This design was run with a modified .lib file in place of the original IHP SG13G2 PDK's. Gate delays, capacitances and power were changed (see the excerpt below), so these are not the results of the original IHP SG13G2. The PDK's .lef, .gds and wire RC files are unchanged.

==> src/rtl/mem_request_responder.sv <==
// Memory request responder: arbitrates data (priority) and fetch requests onto one RAM port,
// stalling the requester until the RAM answers, times out, or reports an error.
module mem_request_responder #(
    parameter int unsigned TIMEOUT  = 15,
    parameter logic [31:0] ERR_WORD = 32'hBAD1BAD1
) (
    input  logic        CLK,
    input  logic        nRST,
    input  logic        iREN,
    input  logic [31:0] iaddr,
    output logic        iwait,
    output logic [31:0] iload,
    input  logic        dREN,
    input  logic        dWEN,
    input  logic [31:0] daddr,
    input  logic [31:0] dstore,
    output logic        dwait,
    output logic [31:0] dload,
    output logic        ramREN,
    output logic        ramWEN,
    output logic [31:0] ramaddr,
    output logic [31:0] ramstore,
    input  logic [31:0] ramload,
    input  logic [1:0]  ramstate,
    output logic        mem_err
);

    localparam int unsigned CW = $clog2(TIMEOUT + 1);
    localparam logic [CW-1:0] LastCnt = CW'(TIMEOUT - 1);
    localparam logic [1:0] RamAccess = 2'd2;
    localparam logic [1:0] RamError  = 2'd3;

    typedef enum logic [2:0] {StIdle, StDacc, StIacc, StDresp, StIresp} state_e;

    state_e        state_q, state_d;
    logic [CW-1:0] count_q, count_d;
    logic [31:0]   addr_q, addr_d;
    logic [31:0]   store_q, store_d;
    logic          wr_q, wr_d;
    logic [31:0]   iload_q, iload_d;
    logic [31:0]   dload_q, dload_d;
    logic          err_q, err_d;
    logic          in_acc;

    always_ff @(posedge CLK or negedge nRST) begin
        if (!nRST) begin
            state_q <= StIdle;
            count_q <= '0;
            addr_q  <= '0;
            store_q <= '0;
            wr_q    <= 1'b0;
            iload_q <= '0;
            dload_q <= '0;
            err_q   <= 1'b0;
        end else begin
            state_q <= state_d;
            count_q <= count_d;
            addr_q  <= addr_d;
            store_q <= store_d;
            wr_q    <= wr_d;
            iload_q <= iload_d;
            dload_q <= dload_d;
            err_q   <= err_d;
        end
    end

    always_comb begin
        state_d = state_q;
        count_d = count_q;
        addr_d  = addr_q;
        store_d = store_q;
        wr_d    = wr_q;
        iload_d = iload_q;
        dload_d = dload_q;
        err_d   = err_q;
        unique case (state_q)
            StIdle: begin
                if (dREN | dWEN) begin
                    state_d = StDacc;
                    addr_d  = daddr;
                    store_d = dstore;
                    wr_d    = dWEN;
                end else if (iREN) begin
                    state_d = StIacc;
                    addr_d  = iaddr;
                    wr_d    = 1'b0;
                end
            end
            StDacc, StIacc: begin
                // Leaves the state on the TIMEOUT-th cycle, so the counter tops out at TIMEOUT.
                count_d = count_q + CW'(1);
                if (ramstate == RamAccess) begin
                    if (state_q == StDacc) begin
                        if (!wr_q) dload_d = ramload;
                        state_d = StDresp;
                    end else begin
                        iload_d = ramload;
                        state_d = StIresp;
                    end
                end else if (ramstate == RamError || count_q == LastCnt) begin
                    err_d = 1'b1;
                    if (state_q == StDacc) begin
                        dload_d = ERR_WORD;
                        state_d = StDresp;
                    end else begin
                        iload_d = ERR_WORD;
                        state_d = StIresp;
                    end
                end
            end
            StDresp, StIresp: begin
                state_d = StIdle;
                count_d = '0;
            end
            default: state_d = StIdle;
        endcase
    end

    assign in_acc   = (state_q == StDacc) || (state_q == StIacc);
    assign ramREN   = (state_q == StIacc) || ((state_q == StDacc) && !wr_q);
    assign ramWEN   = (state_q == StDacc) && wr_q;
    assign ramaddr  = in_acc ? addr_q : '0;
    assign ramstore = ramWEN ? store_q : '0;
    assign iload    = iload_q;
    assign dload    = dload_q;
    assign mem_err  = err_q;
    assign dwait    = (dREN | dWEN) && (state_q != StDresp);
    assign iwait    = iREN && (state_q != StIresp);

endmodule

==> config.mk <==
export PLATFORM = ihp-sg13g2
export DESIGN_NAME = mem_request_responder
export DESIGN_NICKNAME = d
export VERILOG_FILES = /design/src/rtl/mem_request_responder.sv
export SDC_FILE = /design/constraint.sdc
export NUM_CORES = 1
export LEC_CHECK = 0
export BUFFER_PORTS_ARGS = -buffer_cell sg13g2_buf_2
export CAP_MARGIN = 20
export CORE_MARGIN = 20
export CORE_UTILIZATION = 50
export CTS_CLUSTER_SIZE = 6
export DETAILED_ROUTE_END_ITERATION = 7
export LIB_FILES = /design/modified/sg13g2_stdcell_typ_1p20V_25C.lib
export PLACE_DENSITY = 0.91
export RECOVER_POWER = 50
export SYNTH_ARGS = -nofsm -noshare
export SYNTH_HDL_FRONTEND = slang
export SYNTH_SLANG_ARGS = --single-unit
==> constraint.sdc <==
create_clock -name CLK -period 1.45 [get_ports CLK]
set_input_delay 0.29 -clock CLK [delete_from_list [all_inputs] [get_ports CLK]]
set_output_delay 0.29 -clock CLK [all_outputs]
set_load 0.03 [all_outputs]
==> ihp-sg13g2_excerpts/config.mk <==
# From ihp-sg13g2/config.mk (excerpt)
# A value set with ?= is a default, which the design's own settings replace.
export DONT_USE_CELLS += \
sg13g2_lgcp_1 \
sg13g2_sighold \
sg13g2_slgcp_1 \
sg13g2_dfrbp_2
export CORE_MARGIN ?= 17.5
export PLACE_DENSITY ?= 0.65
export MIN_ROUTING_LAYER    ?= Metal2
export MAX_ROUTING_LAYER    ?= Metal5
==> ihp-sg13g2_excerpts/tech.lef <==
# From ihp-sg13g2/lef/sg13g2_tech.lef (excerpt)
LAYER Metal2
  TYPE ROUTING ;
  DIRECTION VERTICAL ;
  PITCH 0.48 ;
  WIDTH 0.20 ;
END Metal2
LAYER Metal3
  TYPE ROUTING ;
  DIRECTION HORIZONTAL ;
  PITCH 0.42 ;
  WIDTH 0.20 ;
END Metal3
LAYER Metal4
  TYPE ROUTING ;
  DIRECTION VERTICAL ;
  PITCH 0.48 ;
  WIDTH 0.20 ;
END Metal4
LAYER Metal5
  TYPE ROUTING ;
  DIRECTION HORIZONTAL ;
  PITCH 0.42 ;
  WIDTH 0.20 ;
END Metal5
# From ihp-sg13g2/lef/sg13g2_stdcell.lef (excerpt)
SITE CoreSite
  CLASS CORE ;
  SIZE 0.48 BY 3.78 ;
END CoreSite
==> ihp-sg13g2_excerpts/setRC.tcl <==
# From ihp-sg13g2/setRC.tcl (excerpt)
# Resistance in kohm and capacitance in pF, per um of wire. Final timing uses extracted values instead.
set_layer_rc -layer Metal2 -resistance 2.53519E-03 -capacitance 1.69121E-04
set_layer_rc -layer Metal3 -resistance 1.54329E-03 -capacitance 1.82832E-04
set_layer_rc -layer Metal4 -resistance 6.31424E-04 -capacitance 1.66454E-04
set_layer_rc -layer Metal5 -resistance 6.84051E-04 -capacitance 8.57431E-05
set_wire_rc -signal -resistance 2.07259E-03 -capacitance 1.73072E-04
set_wire_rc -clock -resistance 2.48603E-03 -capacitance 1.44812E-04
==> ihp-sg13g2_excerpts/modified/cells.lib <==
/* modified .lib (not the original values) */
/* Excerpt of the modified library that the flow read. Cells: for some kinds of gate, the type with
   the most total area after synthesis (run 1). Some cells of the worst setup path after layout (run
   1) are included. Some of that path's arcs have their delay table, with only the index points near
   the path's slews and loads. Further tables are examples, with their first few index points only.
   Everything else is left out. */
/* /design/modified/sg13g2_stdcell_typ_1p20V_25C.lib (modified) */
library (sg13g2_stdcell_typ_1p20V_25C) {
  delay_model : table_lookup;
  capacitive_load_unit (1,pf);
  leakage_power_unit : "1pW";
  time_unit : "1ns";
  voltage_unit : "1V";
  nom_voltage : 1.2;
  power_lut_template (POWER_7x7ds1) {
    variable_1 : input_transition_time;
    variable_2 : total_output_net_capacitance;
  }
  lu_table_template (TIMING_DELAY_7x7ds1) {
    variable_1 : input_net_transition;
    variable_2 : total_output_net_capacitance;
  }
  power_lut_template (passive_POWER_7x1ds1) {
    variable_1 : input_transition_time;
  }
  cell (sg13g2_a21oi_1) {
    area : 9.072;
    cell_leakage_power : 46.9356;
    pin (Y) {
      direction : "output";
      function : "!((A1*A2)+B1)";
      max_capacitance : 0.3;
      timing () {
        related_pin : "A1";
        timing_sense : negative_unate;
        timing_type : combinational;
        cell_rise (TIMING_DELAY_7x7ds1) {
          index_1 ("0.0186, 0.0966, 0.174");
          index_2 ("0.001, 0.0234");
          values ( \
            "0.0342444, 0.130453", \
            "0.0530329, 0.154148", \
            "0.0633177, 0.17407" \
          );
        }
      }
    }
    pin (A1) {
      direction : "input";
      capacitance : 0.00250155;
      rise_capacitance : 0.00247831;
      fall_capacitance : 0.00252479;
    }
    pin (A2) {
      direction : "input";
      capacitance : 0.00253108;
      rise_capacitance : 0.00256953;
      fall_capacitance : 0.00249262;
    }
    pin (B1) {
      direction : "input";
      capacitance : 0.00238898;
      rise_capacitance : 0.0024475;
      fall_capacitance : 0.00233047;
    }
  }
  cell (sg13g2_and2_1) {
    area : 9.072;
    cell_leakage_power : 92.1987;
    pin (X) {
      direction : "output";
      function : "(A*B)";
      max_capacitance : 0.3;
      timing () {
        related_pin : "B";
        timing_sense : positive_unate;
        timing_type : combinational;
        cell_rise (TIMING_DELAY_7x7ds1) {
          index_1 ("0.0966, 0.174");
          index_2 ("0.001, 0.0234");
          values ( \
            "0.0712474, 0.11999", \
            "0.086002, 0.135583" \
          );
        }
      }
      internal_power () {
        related_pin : "B";
        rise_power (POWER_7x7ds1) {
          index_1 ("0.0186, 0.0966, 0.174");
          index_2 ("0.001, 0.0234");
          values ( \
            "0.00611864, 0.00643377", \
            "0.0059256, 0.0062077", \
            "0.00589043, 0.00612559" \
          );
        }
      }
    }
    pin (A) {
      direction : "input";
      capacitance : 0.00241543;
      rise_capacitance : 0.00241715;
      fall_capacitance : 0.0024137;
    }
    pin (B) {
      direction : "input";
      capacitance : 0.00240931;
      rise_capacitance : 0.00246002;
      fall_capacitance : 0.0023586;
    }
  }
  cell (sg13g2_buf_1) {
    area : 7.2576;
    pin (X) {
      direction : "output";
      function : "A";
      max_capacitance : 0.3;
      timing () {
        related_pin : "A";
        timing_sense : positive_unate;
        timing_type : combinational;
        cell_rise (TIMING_DELAY_7x7ds1) {
          index_1 ("0.0186, 0.0966, 0.174, 0.3294");
          index_2 ("0.001, 0.0234");
          values ( \
            "0.0601381, 0.139531", \
            "0.100399, 0.180566", \
            "0.125583, 0.206643", \
            "0.160819, 0.245272" \
          );
        }
      }
    }
    pin (A) {
      direction : "input";
      capacitance : 0.002535;
      rise_capacitance : 0.00256786;
      fall_capacitance : 0.00250214;
    }
  }
  cell (sg13g2_buf_2) {
    area : 9.072;
    pin (X) {
      direction : "output";
      function : "A";
      max_capacitance : 0.6;
      timing () {
        related_pin : "A";
        timing_sense : positive_unate;
        timing_type : combinational;
        cell_rise (TIMING_DELAY_7x7ds1) {
          index_1 ("0.0186, 0.0966, 0.174");
          index_2 ("0.001, 0.0468, 0.078");
          values ( \
            "0.0678426, 0.152704, 0.20566", \
            "0.113145, 0.199315, 0.252212", \
            "0.142457, 0.230419, 0.283398" \
          );
        }
      }
    }
    pin (A) {
      direction : "input";
      capacitance : 0.00293357;
      rise_capacitance : 0.00298256;
      fall_capacitance : 0.00288458;
    }
  }
  cell (sg13g2_buf_4) {
    area : 14.5152;
    cell_leakage_power : 246.268;
    pin (X) {
      direction : "output";
      function : "A";
      max_capacitance : 1.2;
    }
    pin (A) {
      direction : "input";
      capacitance : 0.00414641;
      rise_capacitance : 0.0043223;
      fall_capacitance : 0.00397052;
    }
  }
  cell (sg13g2_dfrbpq_1) {
    area : 48.9888;
    cell_leakage_power : 204.206;
    pin (Q) {
      direction : "output";
      function : "IQ";
      max_capacitance : 0.3;
    }
    pin (CLK) {
      direction : "input";
      capacitance : 0.00218805;
      rise_capacitance : 0.00234579;
      fall_capacitance : 0.00200402;
      internal_power () {
        rise_power (passive_POWER_7x1ds1) {
          index_1 ("0.0186, 0.0966");
          values ( \
            "0.0086165, 0.00831519" \
          );
        }
      }
    }
    pin (D) {
      direction : "input";
      capacitance : 0.0011215;
      rise_capacitance : 0.00111353;
      fall_capacitance : 0.00112948;
    }
    pin (RESET_B) {
      direction : "input";
      capacitance : 0.00401846;
      rise_capacitance : 0.00402631;
      fall_capacitance : 0.00401192;
    }
    ff (IQ,IQN) {
      clear : "RESET_B'";
      clocked_on : "CLK";
      next_state : "D";
    }
  }
  cell (sg13g2_dfrbpq_2) {
    area : 50.8032;
    pin (Q) {
      direction : "output";
      function : "IQ";
      max_capacitance : 0.6;
      timing () {
        related_pin : "CLK";
        timing_sense : non_unate;
        timing_type : rising_edge;
        cell_rise (TIMING_DELAY_7x7ds1) {
          index_1 ("0.0186, 0.0966, 0.174");
          index_2 ("0.001, 0.0468");
          values ( \
            "0.110536, 0.157902", \
            "0.135318, 0.182678", \
            "0.152272, 0.199621" \
          );
        }
      }
    }
    pin (CLK) {
      direction : "input";
      capacitance : 0.00219546;
      rise_capacitance : 0.00235347;
      fall_capacitance : 0.00201111;
    }
    pin (D) {
      direction : "input";
      capacitance : 0.00112439;
      rise_capacitance : 0.00111653;
      fall_capacitance : 0.00113226;
    }
    pin (RESET_B) {
      direction : "input";
      capacitance : 0.00405327;
      rise_capacitance : 0.00406145;
      fall_capacitance : 0.00404645;
    }
    ff (IQ,IQN) {
      clear : "RESET_B'";
      clocked_on : "CLK";
      next_state : "D";
    }
  }
  cell (sg13g2_inv_1) {
    area : 5.4432;
    cell_leakage_power : 26.4613;
    pin (Y) {
      direction : "output";
      function : "!(A)";
      max_capacitance : 0.3;
      timing () {
        related_pin : "A";
        timing_sense : negative_unate;
        timing_type : combinational;
        cell_rise (TIMING_DELAY_7x7ds1) {
          index_1 ("0.0186, 0.0966, 0.174");
          index_2 ("0.001, 0.0234, 0.039");
          values ( \
            "0.0146009, 0.0602768, 0.0909773", \
            "0.0282817, 0.0904391, 0.122363", \
            "0.0351161, 0.114331, 0.149978" \
          );
        }
      }
    }
    pin (A) {
      direction : "input";
      capacitance : 0.00283878;
      rise_capacitance : 0.00289001;
      fall_capacitance : 0.00278755;
    }
  }
  cell (sg13g2_mux2_1) {
    area : 18.144;
    cell_leakage_power : 201.998;
    pin (X) {
      direction : "output";
      function : "(!S*A0)+(S*A1)";
      max_capacitance : 0.3;
      timing () {
        related_pin : "A0";
        timing_sense : positive_unate;
        timing_type : combinational;
        cell_rise (TIMING_DELAY_7x7ds1) {
          index_1 ("0.0186, 0.0966, 0.174");
          index_2 ("0.001, 0.0234, 0.039");
          values ( \
            "0.0637652, 0.120764, 0.156591", \
            "0.0924288, 0.149696, 0.185601", \
            "0.111934, 0.169922, 0.205943" \
          );
        }
      }
      internal_power () {
        related_pin : "S";
        rise_power (POWER_7x7ds1) {
          index_1 ("0.0186, 0.0966, 0.174");
          index_2 ("0.001, 0.0234, 0.039");
          values ( \
            "0.00835063, 0.00870078, 0.00872608", \
            "0.0082666, 0.00859899, 0.00865272", \
            "0.00823789, 0.00850515, 0.00856182" \
          );
        }
      }
    }
    pin (A0) {
      direction : "input";
      capacitance : 0.00283616;
      rise_capacitance : 0.00287947;
      fall_capacitance : 0.00279284;
    }
    pin (A1) {
      direction : "input";
      capacitance : 0.0029423;
      rise_capacitance : 0.00298544;
      fall_capacitance : 0.00289917;
    }
    pin (S) {
      direction : "input";
      capacitance : 0.00515132;
      rise_capacitance : 0.00519852;
      fall_capacitance : 0.00510411;
    }
  }
  cell (sg13g2_nand2b_1) {
    area : 9.072;
    cell_leakage_power : 83.6017;
    pin (Y) {
      direction : "output";
      function : "!(!A_N*B)";
      max_capacitance : 0.3;
    }
    pin (A_N) {
      direction : "input";
      capacitance : 0.00224218;
      rise_capacitance : 0.0022721;
      fall_capacitance : 0.00221226;
    }
    pin (B) {
      direction : "input";
      capacitance : 0.00302537;
      rise_capacitance : 0.00314371;
      fall_capacitance : 0.00290704;
    }
  }
  cell (sg13g2_nand2b_2) {
    area : 14.5152;
    pin (Y) {
      direction : "output";
      function : "!(!A_N*B)";
      max_capacitance : 0.6;
      timing () {
        related_pin : "B";
        timing_sense : negative_unate;
        timing_type : combinational;
        cell_fall (TIMING_DELAY_7x7ds1) {
          index_1 ("0.0186, 0.0966");
          index_2 ("0.001, 0.0468, 0.078");
          values ( \
            "0.0181477, 0.0852034, 0.12924", \
            "0.0320419, 0.112448, 0.156982" \
          );
        }
      }
    }
    pin (A_N) {
      direction : "input";
      capacitance : 0.00219968;
      rise_capacitance : 0.00223209;
      fall_capacitance : 0.00216728;
    }
    pin (B) {
      direction : "input";
      capacitance : 0.00561566;
      rise_capacitance : 0.00570838;
      fall_capacitance : 0.00552294;
    }
  }
  cell (sg13g2_nor2b_2) {
    area : 12.7008;
    pin (Y) {
      direction : "output";
      function : "!(A+!B_N)";
      max_capacitance : 0.6;
      timing () {
        related_pin : "B_N";
        timing_sense : positive_unate;
        timing_type : combinational;
        cell_rise (TIMING_DELAY_7x7ds1) {
          index_1 ("0.0186, 0.0966, 0.174");
          index_2 ("0.001, 0.0468, 0.078");
          values ( \
            "0.0730583, 0.199003, 0.282515", \
            "0.108423, 0.234478, 0.318255", \
            "0.131902, 0.258694, 0.342439" \
          );
        }
      }
    }
    pin (A) {
      direction : "input";
      capacitance : 0.00606867;
      rise_capacitance : 0.00623594;
      fall_capacitance : 0.0059014;
    }
    pin (B_N) {
      direction : "input";
      capacitance : 0.0028681;
      rise_capacitance : 0.00291577;
      fall_capacitance : 0.00282043;
    }
  }
  cell (sg13g2_nor3_1) {
    area : 9.072;
    cell_leakage_power : 58.0013;
    pin (Y) {
      direction : "output";
      function : "!(A+B+C)";
      max_capacitance : 0.3;
    }
    pin (A) {
      direction : "input";
      capacitance : 0.00322175;
      rise_capacitance : 0.00317804;
      fall_capacitance : 0.00326545;
    }
    pin (B) {
      direction : "input";
      capacitance : 0.00323382;
      rise_capacitance : 0.00322354;
      fall_capacitance : 0.00324411;
    }
    pin (C) {
      direction : "input";
      capacitance : 0.00310167;
      rise_capacitance : 0.00318451;
      fall_capacitance : 0.00301883;
    }
  }
  cell (sg13g2_o21ai_1) {
    area : 9.072;
    cell_leakage_power : 65.8528;
    pin (Y) {
      direction : "output";
      function : "!((A1+A2)*B1)";
      max_capacitance : 0.3;
      timing () {
        related_pin : "A1";
        timing_sense : negative_unate;
        timing_type : combinational;
        cell_rise (TIMING_DELAY_7x7ds1) {
          index_1 ("0.0186, 0.0966, 0.174");
          index_2 ("0.001, 0.0234");
          values ( \
            "0.0581521, 0.194555", \
            "0.082953, 0.222748", \
            "0.0990791, 0.246876" \
          );
        }
      }
    }
    pin (A1) {
      direction : "input";
      capacitance : 0.00289953;
      rise_capacitance : 0.00297919;
      fall_capacitance : 0.00281987;
    }
    pin (A2) {
      direction : "input";
      capacitance : 0.00287292;
      rise_capacitance : 0.00303368;
      fall_capacitance : 0.00271215;
    }
    pin (B1) {
      direction : "input";
      capacitance : 0.00276028;
      rise_capacitance : 0.00283767;
      fall_capacitance : 0.00268289;
    }
  }
  cell (sg13g2_or3_1) {
    area : 12.7008;
    cell_leakage_power : 57.3038;
    pin (X) {
      direction : "output";
      function : "(A+B+C)";
      max_capacitance : 0.3;
      timing () {
        related_pin : "A";
        timing_sense : positive_unate;
        timing_type : combinational;
        cell_rise (TIMING_DELAY_7x7ds1) {
          index_1 ("0.0186, 0.0966, 0.174");
          index_2 ("0.001, 0.0234");
          values ( \
            "0.065202, 0.133519", \
            "0.106496, 0.175212", \
            "0.134571, 0.20439" \
          );
        }
      }
    }
    pin (A) {
      direction : "input";
      capacitance : 0.00308713;
      rise_capacitance : 0.00309972;
      fall_capacitance : 0.00307456;
    }
    pin (B) {
      direction : "input";
      capacitance : 0.00300788;
      rise_capacitance : 0.00305161;
      fall_capacitance : 0.00296415;
    }
    pin (C) {
      direction : "input";
      capacitance : 0.00285967;
      rise_capacitance : 0.00297427;
      fall_capacitance : 0.00274507;
    }
  }
  cell (sg13g2_xor2_1) {
    area : 14.5152;
    cell_leakage_power : 88.7122;
    pin (X) {
      direction : "output";
      function : "(A^B)";
      max_capacitance : 0.3;
      timing () {
        related_pin : "A";
        timing_sense : non_unate;
        timing_type : combinational;
        cell_rise (TIMING_DELAY_7x7ds1) {
          index_1 ("0.0186, 0.0966, 0.174");
          index_2 ("0.001, 0.0234, 0.039");
          values ( \
            "0.0593135, 0.192574, 0.283843", \
            "0.088213, 0.226005, 0.317571", \
            "0.105899, 0.254146, 0.346479" \
          );
        }
      }
    }
    pin (A) {
      direction : "input";
      capacitance : 0.00677942;
      rise_capacitance : 0.00686011;
      fall_capacitance : 0.00669872;
    }
    pin (B) {
      direction : "input";
      capacitance : 0.00606002;
      rise_capacitance : 0.00615579;
      fall_capacitance : 0.00596425;
    }
  }
}
Results with the modified .lib:
; The excerpt's cells in the synthesized netlist (run 1)
[synth_cell_usage]
columns = cell_type, count, total_area_um2
row1 = dfrbpq_1, 137, 6711.5
row2 = mux2_1, 161, 2921.2
row3 = and2_1, 83, 753.0
row4 = nand2b_1, 20, 181.4
row5 = buf_4, 10, 145.2
row6 = buf_1, 14, 101.6
row7 = a21oi_1, 11, 99.8
row8 = o21ai_1, 7, 63.5
row9 = nor3_1, 6, 54.4
row10 = buf_2, 5, 45.4
row11 = inv_1, 5, 27.2
row12 = or3_1, 2, 25.4
row13 = nand2b_2, 1, 14.5
row14 = xor2_1, 1, 14.5
row15 = nor2b_2, 1, 12.7
row16 = types not in the excerpt (15), 26, 352.0
row17 = total, 490, 11523.3

; Worst setup path after layout (run 1), arc by arc
; With extracted wires. A load is pins plus wire; the timer also models wire resistance, so a delay can differ from the table's value at that load.
[layout_launch]
kind = register to output
launch_clock_arrival_ns = 0.4606
[layout_arcs]
columns = cell_type, pins, edge_in_out, input_wire_delay_ns, input_slew_ns, load_pF, cell_delay_ns, t_out_ns
row1 = dfrbpq_2, CLK->Q, rise->rise, 0.0000, 0.0270, 0.0133, 0.1259, 0.5865
row2 = nor2b_2, B_N->Y, rise->rise, 0.0002, 0.0267, 0.0136, 0.1112, 0.6979
row3 = nand2b_2, B->Y, rise->fall, 0.0002, 0.0718, 0.0142, 0.0495, 0.7476
row4 = nor2_2, B->Y, fall->rise, 0.0002, 0.0401, 0.0372, 0.1382, 0.8860
row5 = buf_1, A->X, rise->rise, 0.0006, 0.1552, 0.0186, 0.1829, 1.0695
row6 = and2_1, B->X, rise->rise, 0.0001, 0.1028, 0.0148, 0.1024, 1.1720
row7 = buf_2, A->X, rise->rise, 0.0003, 0.0502, 0.0380, 0.1545, 1.3269
[layout_path_end]
arrival_ns = 1.3279
required_ns = 1.1600
setup_slack_ns = -0.1679

Results with the modified .lib:
==> results by group, run 1 <==
Outcome
  – Status: complete, but fails checks
  – Failing checks: max-fanout violations, negative setup slack

STA
  – Max-fanout violation count: 1
  – RSZ-0062 raised after global routing: yes
  – Final hold violation count: 0
  – Slew of the pin with the lowest slew margin: 0.371 ns
  – Final Slew Violations: 0
  – Clock Skew: 0.0258 ns
  – Final min period: 1.62 ns
  – # setup viols final: 65
  – Setup slack after layout: -0.168 ns
  – Slew headroom: 85.2%
  – Max Clk Rate: 618 MHz
  – Tcrit/Tclk final: 112%
  – Hold_ws: 0.0321 ns

Cells and area
  – N_diodes: 0
  – Area Overhead vs Synth: 52.8%
  – Final nets: 1,049
  – Most frequent cells in the layout: buf_2, mux2_1, dfrbpq_1
  – Commonest non-fill, non-tap cell in the layout: buf_2
  – Share of layout cells above drive strength 1: 38.7%

Power and ir drop
  – Leak Pwr: 0.296 uW
  – P_int: 11,500 uW
  – Sw Pwr: 5640 uW
  – Switch share: 32.9%
  – Pwr/cell area: 974 nW/um^2
  – Sequential Power Share: 38.4%
  – Clock Power Share: 23.1%
  – Power Total: 17,200 uW
  – Logic pwr share: 38.5%
  – Worst VDD drop: 0.0152 V

Worst hold path
  – Hold Startpoint: iREN
  – Hold Crit Class: in2reg

Global routing
  – Initial antenna violation count: 0
  – GRT Overall Usage: 11.7%
  – Largest net degree at the start of global routing: 17
  – Grt ovf: 0
  – First-pass GRT wire length: 47.8 mm
  – Vias in the first global route: 5,717

Critical path
  – Crit path buf inv count: 2
  – Reg-to-reg startpoint: state_q[0]
  – Critical Path Max Stage Delay: 0.18 ns
  – CP Capture Type: output pin
  – Critical Path Start: state_q[0]
  – Slowest-stage cell, CP: buf_1
  – Startpoint Class: flip-flop
  – Critical path class: reg2out
  – Req. time, crit path: 1.16 ns
  – Critical path peak fanout: 4
  – Critical-path cell list: nor2b_2, nand2b_2, nor2_2, buf_1, and2_1, buf_2
  – Delay-heaviest family, CP: simple AND/OR/NAND/NOR gates
  – CP arrival: 1.33 ns

Detailed routing
  – Via density per instance: 6.00
  – Wire length on Metal2: 18.7 mm
  – Vias: 5,528
  – Avg WL per Cell: 37.2 microns
  – Wire length on Metal3: 14.0 mm
  – DRT antenna net count: 0
  – 1st-pass router iterations: 5
  – DRC violations left: 0
  – Routed wire length: 34.2 mm
  – 1st-iter DRT viols: 461
  – Metal4 Routed Length: 1.51 mm

Run
  – Max cap viols: 0

Clock tree
  – CTS clock-pin slew for the worst setup and hold paths: 0.03 ns
  – Root Driver: buf_8
  – Worst-Skew Late Latency: 0.49 ns
  – CTS buffer count: 49
  – Clock net sink count: 137
  – H-tree levels: 5
  – Clock Tree Buf Depth: 3
  – CTS tree: built

Synthesis
  – Sequential fraction of the synthesis area: 58.2%
  – Distinct cells, synth: 30
  – Compound-Gate Fraction of Synth Area: 1.78%
  – Simple-gate share of the synthesized area: 10.5%
  – Syn_nets: 625
  – Ys flop type: dfrbpq_1
  – Avg Inst Size Synth: 23.5 sq um
  – Mux share of post-synthesis cell area: 25.4%
  – Syn. warnings: 1
  – Largest family of logic cells by synthesized area: multiplexers
  – Post-synthesis xor/xnor area fraction: 0.126%
  – Gate count after technology mapping: 490
  – Seq cells post-synth: 137
  – Synthesized area: 11,500 sq um

Die
  – Top-Level Pins: 268
  – Chip height: 192 microns
  – CORE AREA: 22,300 sq um
  – Initial Utilization: 51.7%
  – Tap cells: 0
  – Die width: 192 microns
  – # rows: 39
  – Die area: 36,800 sq um

Placement
  – DP HPWL: 22.0 mm
  – IO buf count: 267
  – GPL Wtd Cong: 0.605
==> final cells by class <==
class                      count  area [sq um]
sequential                   137          6710
timing repair buffer         407          4920
fill                         730          4680
multi-input combinational    314          4380
clock buffer                  58          1570
inverter                       5          27.2
==> registers in the layout (all words and copies together) (netlist names) <==
name	flops
store_q	32
wr_q	1
count_q	4
dload	32
iload	32
addr_q	32
state_q	3
mem_err	1
==> cells in the mapped netlist, types with 2 or more instances <==
library cell / number / area (sq um)
buf_8: 4 / 94.3
mux2_1: 161 / 2920
dfrbpq_1: 137 / 6710
nand3_1: 2 / 18.1
nor3_1: 6 / 54.4
buf_2: 5 / 45.4
or3_1: 2 / 25.4
nand2b_1: 20 / 181
and2_1: 83 / 753
buf_1: 14 / 102
nor2b_1: 2 / 18.1
a21oi_1: 11 / 99.8
buf_4: 10 / 145
nand2_1: 5 / 36.3
o21ai_1: 7 / 63.5
inv_1: 5 / 27.2
nor2_1: 3 / 21.8
==> per-layer routing <==
| layer | track usage, % | vias up | part of all wire [%] |
|---|---|---|---|
| Metal1 | - | 2642 | - |
| Metal2 | 31.0 | 2679 | 55 |
| Metal3 | 17.0 | 205 | 41 |
| Metal4 | 0.613 | 2 | 4.4 |
| Metal5 | 0 | - | 0.012 |
==> cell families after synthesis <==
group,count (synthesis)
mux,161
flops,137
simple gates,131
buf+inv,39
compound gates,21
xor+xnor,1
==> through the flow <==
| step | setup WS, ns | util, % | TNS (ns) | area, sq um | instances |
|---|---|---|---|---|---|
| after global placement | 0.139 | 64.0 | 0 | 14300 | 799 |
| after detailed placement | 0.119 | 64.0 | 0 | 14300 | 799 |
| after floorplan | 0.271 | - | 0 | 11500 | 490 |
| after global routing | -0.214 | 79.0 | -10.34 | 17600 | 921 |
| after CTS | -0.184 | 77.6 | -8.63 | 17300 | 904 |
| final | -0.168 | 79.0 | -7.56 | 17600 | 921 |
==> worst reg2reg max path: stages, from the launching register on <==
cell      delay (ns)
dfrbpq_2        0.13
buf_1           0.09
buf_1           0.10
or2_1           0.13
or3_1           0.17
buf_1           0.36
buf_8           0.22
mux2_1          0.15
==> power by group through the flow <==
stage	logic [uW]	clock network [uW]	registers (uW)
after floorplan	3110	0	7010
after global placement	5380	0	6480
after detailed placement	5520	0	6530
after CTS	6340	3950	6530
after global routing	6950	4170	6690
final	6600	3970	6580
==> path summary, 6_finish.rpt <==
path | end | slack (ns) | depth (start not counted)
worst max-delay path | ramstore[3] | -0.17 | 6
worst min register to register | mem_err | 0.20 | 1
worst min-delay path | state_q[1] | 0.03 | 3
worst max register to register | store_q[20] | 0.03 | 7
max in group asynchronous | addr_q[20] | 0.55 | 3
min in group asynchronous | addr_q[25] | 0.40 | 2
==> repair_timing <==
| item | in CTS | in global routing |
|---|---|---|
| gates resized for setup | 122 | 23 |
| hold buffers | 33 | 15 |
| pin swaps | 25 | 5 |
| setup buffers | 14 | 4 |
| endpoints found under the hold margin | 33 | 24 |
| setup endpoints to repair | 65 | 98 |
No activity file was read; power rests on OpenSTA's default activity.
==> run 2: changes to the inputs <==
Settings changed: BUFFER_PORTS_ARGS -buffer_cell sg13g2_buf_2 to -buffer_cell sg13g2_buf_4.
Results with the modified .lib:
==> run 2 against run 1 <==
  * Highest routed layer is now Metal4
  * Sequential share of layout area decreased by 2.2 points
  * First-iteration DRC count decreased by 42%
  * Critical path depth increased by 1
  * Register-to-register slack about the same
  * Fmax decreased by 1.4%
  * Via count decreased by 2.6%
  * Non-clock buffer count decreased by 20
  * The run still ends with max-fanout violations, negative setup slack unresolved
  * Clock skew decreased by 0.014 ns
  * Hold slack got worse by 0.0066 ns
  * Cell count decreased by 2.2%
  * Clock-buffer cell count unchanged
==> results by group, run 2 (synthesized netlist as in run 1, its figures left out) <==
Clock tree
  – CTS tree: built (unchanged)
  – CTS buffer count: 49 (unchanged)
  – Root Driver: buf_8 (unchanged)
  – H-tree levels: 5 (unchanged)
  – Clock net sink count: 137 (unchanged)
  – Clock Tree Buf Depth: 3 (unchanged)
  – Worst-Skew Late Latency: 0.48 ns (was 0.49 ns)
  – CTS clock-pin slew for the worst setup and hold paths: 0.03 ns (about the same)

Cells and area
  – Reg area: 6710 sq um (unchanged)
  – N_diodes: 0 (unchanged)
  – Final instance area: 18,700 sq um (was 17,600 sq um)
  – Final nets: 1,029 (was 1,049)
  – Footprint of the multi-input gates: 4390 sq um (was 4380 sq um)
  – Commonest non-fill, non-tap cell in the layout: buf_4 (was buf_2)
  – Share of layout cells above drive strength 1: 38.8% (was 38.7%)
  – Area Overhead vs Synth: 62.3% (was 52.8%)
  – Most frequent cells in the layout: buf_4, mux2_1, dfrbpq_1 (was buf_2, mux2_1, dfrbpq_1)
  – Fill cell count: 630 (was 730)

Placement
  – IO buf count: 267 (unchanged)
  – DP HPWL: 22.5 mm (was 22.0 mm)
  – Post-DP Area: 15,600 sq um (was 14,300 sq um)
  – GPL Wtd Cong: 0.607 (was 0.605)

Global routing
  – Vias in the first global route: 5,668 (was 5,717)
  – Largest net degree at the start of global routing: 17 (unchanged)
  – GRT Overall Usage: 11.8% (was 11.7%)
  – Initial antenna violation count: 0 (unchanged)
  – First-pass GRT wire length: 47.4 mm (was 47.8 mm)
  – Grt ovf: 0 (unchanged)

Outcome
  – Status: complete, but fails checks (unchanged)
  – Failing checks: max-fanout violations, negative setup slack (unchanged)

Die
  – CORE AREA: 22,300 sq um (unchanged)
  – Die width: 192 microns (unchanged)
  – # rows: 39 (unchanged)
  – Top-Level Pins: 268 (unchanged)
  – Tap cells: 0 (unchanged)
  – Initial Utilization: 51.7% (unchanged)
  – Chip height: 192 microns (unchanged)
  – Die area: 36,800 sq um (unchanged)

STA
  – # setup viols final: 65 (unchanged)
  – Final hold violation count: 0 (unchanged)
  – Setup slack after layout: -0.191 ns (was -0.168 ns)
  – Clock Skew: 0.0115 ns (was 0.0258 ns)
  – Max Clk Rate: 609 MHz (was 618 MHz)
  – Final min period: 1.64 ns (was 1.62 ns)
  – RSZ-0062 raised after global routing: yes (unchanged)
  – Slew of the pin with the lowest slew margin: 0.329 ns (was 0.371 ns)
  – Slew headroom: 86.9% (was 85.2%)
  – Max-fanout violation count: 1 (unchanged)
  – Final setup TNS: -8.17 ns (was -7.56 ns)
  – Tcrit/Tclk final: 113% (was 112%)
  – Final Slew Violations: 0 (unchanged)

Critical path
  – CP arrival: 1.35 ns (was 1.33 ns)
  – CP Capture Type: output pin (unchanged)
  – Slowest-stage cell, CP: buf_8 (was buf_1)
  – CP most frequent cell: buf_8
  – Critical-path cell list: nor2b_2, nand2b_2, nor2_2, buf_8, buf_16, and2_1, buf_8 (was nor2b_2, nand2b_2, nor2_2, buf_1, and2_1, buf_2)
  – Reg-to-reg startpoint: state_q[0] (unchanged)
  – Critical Path Start: state_q[0] (unchanged)
  – Critical Path Max Stage Delay: 0.17 ns (was 0.18 ns)
  – Critical path peak fanout: 6 (was 4)
  – Crit path buf inv count: 3 (was 2)
  – Critical path class: reg2out (unchanged)
  – Startpoint Class: flip-flop (unchanged)
  – Req. time, crit path: 1.16 ns (about the same)
  – Delay-heaviest family, CP: simple AND/OR/NAND/NOR gates (unchanged)

Power and ir drop
  – Power Total: 17,900 uW (was 17,200 uW)
  – Leak Pwr: 0.294 uW (was 0.296 uW)
  – Pwr/cell area: 956 nW/um^2 (was 974 nW/um^2)
  – Worst VDD drop: 0.00953 V (was 0.0152 V)

Detailed routing
  – DRT antenna net count: 0 (unchanged)
  – Avg WL per Cell: 38.0 microns (was 37.2 microns)
  – 1st-pass router iterations: 4 (was 5)
  – Wire length on Metal2: 19.0 mm (was 18.7 mm)
  – 1st-iter DRT viols: 268 (was 461)
  – DRC violations left: 0 (unchanged)
  – Wire length on Metal3: 14.1 mm (was 14.0 mm)
  – Routed wire length: 34.2 mm (about the same)
  – Vias: 5,384 (was 5,528)
  – Metal4 Routed Length: 1.10 mm (was 1.51 mm)
  – Via density per instance: 5.98 (was 6.00)

Worst hold path
  – Hold Startpoint: iREN (unchanged)
  – Hold Crit Class: in2reg (unchanged)

Run
  – Max cap viols: 0 (unchanged)
-- run 2: cell count changes in the layout (fill, tap and decap cells not counted), sizes merged --
cell and delta:
dlygate4sd3 -14, buf -6
-- run 2: power by group --
part | internal (uW) | switching [uW]
combinational | 3710 | 3600
clock | 2540 | 1410
sequential | 5840 | 771
total | 12100 | 5780
-- run 2: cell type report --
cell class / count / area share [%]
Clock buffer: 58 / 8.39
Inverter: 5 / 0.146
Multi-Input combinational cell: 314 / 23.5
Sequential cell: 137 / 35.9
Timing Repair Buffer: 387 / 32.1
-- run 2: worst paths after layout --
path,cells after the start,end,slack (ns)
setup / recovery,7,ramstore[28],-0.19
hold / removal,3,state_q[1],0.03
setup reg to reg,6,addr_q[22],0.03
hold reg to reg,2,count_q[3],0.21
max in group asynchronous,5,addr_q[11],0.14
min in group asynchronous,2,dload[1],0.38
-- run 2: metrics by stage --
step                      util [%]  worst slack (ns)  cells  hold WS [ns]
after detailed placement      70.2            0.0522    798         0.203
after global placement        70.1            0.0894    794         0.197
after floorplan                  -             0.271    490         0.186
after global routing          83.9            -0.258    901        0.0139
final                         83.9            -0.191    901        0.0256
after CTS                     83.8            -0.165    900      0.000287
-- run 2: repair_timing --
item,4_1_cts,5_1_grt
hold endpoints to repair,33,1
setup buffers,11,2
pin swaps,59,10
cloned,0,0
hold buffers,33,1
resized for setup,88,35
endpoints found under the setup margin,61,66
-- run 2: per-layer routing --
metal | track usage (%) | vias up | part of all wire, %
Metal2 | 31.2 | 2621 | 55
Metal4 | 0 | 0 | 3.2
Metal5 | 0 | - | 0
Metal3 | 17.5 | 162 | 41
Metal1 | - | 2601 | -
-- run 2: worst reg2reg max path: stages (launching register included) --
cell and delay (ns):
dfrbpq_2 0.13, buf_1 0.10, or2_1 0.17, nor3_1 0.15, buf_1 0.34, buf_2 0.29, mux2_1 0.16
==> run 3: changes to the inputs <==
Settings changed: CORE_UTILIZATION 50 to 40, CTS_BUF_LIST set to sg13g2_buf_4 sg13g2_buf_8, PLACE_DENSITY 0.91 to 0.76.
Results with the modified .lib:
==> run 3 against run 2 <==
  * The run still ends with max-fanout violations, negative setup slack unresolved
  * Global-route usage shrank 3.2 points
  * Sequential cell count is the same
  * Fmax grew 10%
  * Total power shrank 6.6%
  * First-iteration DRC count shrank 24%
  * Clock skew shrank 0.0034 ns
  * Combinational power shrank 3%
  * Routed wire length shrank 16%
  * Sequential power shrank 2%
==> results by group, run 3 (synthesized netlist as in run 1, its figures left out) <==
Die
  – Die width: 210 microns (was 192 microns)
  – Initial Utilization: 40.9% (was 51.7%)
  – Die area: 44,000 sq um (was 36,800 sq um)
  – Chip height: 210 microns (was 192 microns)
  – Top-Level Pins: 268 (unchanged)
  – CORE AREA: 28,200 sq um (was 22,300 sq um)
  – Tap cells: 0 (unchanged)
  – # rows: 44 (was 39)

Power and ir drop
  – P_int: 11,400 uW (was 12,100 uW)
  – Sequential Power Share: 39.0% (was 37.0%)
  – Clock Power Share: 18.4% (was 22.1%)
  – Logic pwr share: 42.7% (was 40.9%)
  – Pwr/cell area: 939 nW/um^2 (was 956 nW/um^2)
  – Switch share: 31.5% (was 32.3%)
  – Leak Pwr: 0.464 uW (was 0.294 uW)
  – Worst VDD drop: 0.00924 V (was 0.00953 V)
  – Sw Pwr: 5250 uW (was 5780 uW)

Detailed routing
  – 1st-iter DRT viols: 205 (was 268)
  – Uppermost layer routed: Metal4 (unchanged)
  – 1st-pass router iterations: 4 (unchanged)
  – Via density per instance: 5.56 (was 5.98)
  – Vias: 4,819 (was 5,384)
  – Wire length on Metal2: 15.1 mm (was 19.0 mm)
  – Routed wire length: 28.7 mm (was 34.2 mm)
  – Wire length on Metal3: 13.3 mm (was 14.1 mm)
  – Metal4 Routed Length: 331 microns (was 1.10 mm)
  – Avg WL per Cell: 33.1 microns (was 38.0 microns)
  – DRC violations left: 0 (unchanged)
  – DRT antenna net count: 0 (unchanged)

Global routing
  – GRT Overall Usage: 8.60% (was 11.8%)
  – Vias in the first global route: 5,518 (was 5,668)
  – First-pass GRT wire length: 42.6 mm (was 47.4 mm)
  – Grt ovf: 0 (unchanged)
  – Largest net degree at the start of global routing: 17 (unchanged)
  – Initial antenna violation count: 0 (unchanged)

Placement
  – GPL Wtd Cong: 0.633 (was 0.607)
  – IO buf count: 267 (unchanged)
  – DP HPWL: 22.8 mm (was 22.5 mm)
  – Dpl cells: 799 (was 798)

STA
  – Tcrit/Tclk final: 103% (was 113%)
  – Max-fanout violation count: 1 (unchanged)
  – Final hold violation count: 0 (unchanged)
  – Slew headroom: 87.4% (was 86.9%)
  – RSZ-0062 raised after global routing: yes (unchanged)
  – Final Slew Violations: 0 (unchanged)
  – Clock Skew: 0.00811 ns (was 0.0115 ns)
  – Max Clk Rate: 672 MHz (was 609 MHz)
  – Setup slack after layout: -0.0387 ns (was -0.191 ns)
  – # setup viols final: 30 (was 65)
  – Slew of the pin with the lowest slew margin: 0.316 ns (was 0.329 ns)
  – Final min period: 1.49 ns (was 1.64 ns)
  – Final setup TNS: -0.751 ns (was -8.17 ns)

Clock tree
  – CTS tree: built (unchanged)
  – Root Driver: buf_8 (unchanged)
  – CTS clock-pin slew for the worst setup and hold paths: 0.03 ns (about the same)
  – Clock net sink count: 137 (unchanged)
  – Post-CTS Hold Fix Bufs: 0 (was 33)
  – Clock Tree Buf Depth: 3 (unchanged)
  – H-tree levels: 5 (unchanged)
  – CTS buffer count: 49 (unchanged)
  – Worst-Skew Late Latency: 0.39 ns (was 0.48 ns)

Cells and area
  – Layout Cells excl Fill: 866 (was 901)
  – Final nets: 994 (was 1,029)
  – Area Overhead vs Synth: 54.3% (was 62.3%)
  – Commonest non-fill, non-tap cell in the layout: buf_4 (unchanged)
  – Most frequent cells in the layout: buf_4, mux2_1, dfrbpq_1 (unchanged)
  – Reg area: 6710 sq um (unchanged)
  – Final cell utilization of the core: 63.1% (was 83.9%)
  – Footprint of the multi-input gates: 4390 sq um (about the same)
  – Share of layout cells above drive strength 1: 40.2% (was 38.8%)
  – N_diodes: 0 (unchanged)
  – Fill cell count: 1,265 (was 630)

Critical path
  – CP arrival: 1.20 ns (was 1.35 ns)
  – Startpoint Class: flip-flop (unchanged)
  – CP Capture Type: output pin (unchanged)
  – Critical path peak fanout: 6 (unchanged)
  – Critical path class: reg2out (unchanged)
  – Req. time, crit path: 1.16 ns (about the same)
  – R2R cell count: 6 (unchanged)

Worst hold path
  – Hold Crit Class: in2reg (unchanged)
  – Hold depth: 2 (was 3)

Outcome
  – Failing checks: max-fanout violations, negative setup slack (unchanged)
  – Status: complete, but fails checks (unchanged)

Run
  – Max cap viols: 0 (unchanged)
[run 3: cell count changes in the layout (fill, tap and decap cells not counted), moves of 2 or more]
cell           before  now
dlygate4sd3_1      34    0
buf_4             181  179
buf_16             23    5
and2_1             62   64
and2_2             21   19
buf_1              88   77
buf_8             112  134
buf_2               7    5
inv_1               5   14
[run 3: area by class of cell]
cell class	count	area share (%)
clock buffers	49	6.50
clock inverters	9	0.276
repair buffers	352	30.6
flip-flops and latches	137	37.8
multi-input cells	314	24.7
inverters	5	0.153
[run 3: worst max-delay path, stage by stage (launching register included)]
cell	delay, ns
dfrbpq_2	0.13
nor2b_2	0.11
nand2b_2	0.05
nor2_2	0.11
buf_8	0.15
buf_8	0.10
and2_1	0.07
buf_8	0.10
[run 3: what timing repair did]
action | 4_1_cts | 5_1_grt
setup buffers | 7 | 2
pin swaps | 23 | 26
gates resized for setup | 55 | 63
setup endpoints to repair | 58 | 63
[run 3: power by group through the flow]
| stage | registers [uW] | logic [uW] | clock network (uW) |
|---|---|---|---|
| 2_1_floorplan | 7010 | 3110 | 0 |
| 3_3_place_gp | 6540 | 6100 | 0 |
| 3_5_place_dp | 6540 | 6210 | 0 |
| 4_1_cts | 6540 | 6580 | 3110 |
| 5_1_grt | 6660 | 7520 | 3290 |
| 6_report | 6510 | 7120 | 3070 |
[run 3: worst paths after layout]
check | to | startpoint | slack, ns
worst max register to register | addr_q[7] | state_q[1] | 0.15
worst min register to register | mem_err | mem_err | 0.19
max in group asynchronous | store_q[26] | nRST | 0.57
worst min-delay path | store_q[16] | dstore[16] | 0.08
worst max-delay path | ramstore[7] | state_q[0] | -0.04
min in group asynchronous | addr_q[29] | nRST | 0.27
[run 3: routing by layer]
layer	vias to the layer above	GRT usage, %
Metal5	-	0
Metal4	0	0.0201
Metal3	55	14.4
Metal1	2532	-
Metal2	2232	20.7
[run 3: stage by stage]
| step | total power (uW) | setup slack [ns] | area [sq um] | hold slack, ns |
|---|---|---|---|---|
| 6_report | 16700 | -0.0387 | 17800 | 0.0756 |
| 4_1_cts | 16200 | -0.0731 | 17500 | 0.0498 |
| 3_5_place_dp | 12800 | 0.140 | 15800 | 0.190 |
| 2_1_floorplan | 10100 | 0.271 | 11500 | 0.186 |
| 3_3_place_gp | 12600 | 0.154 | 15800 | 0.182 |
| 5_1_grt | 17500 | -0.131 | 17800 | 0.0368 |
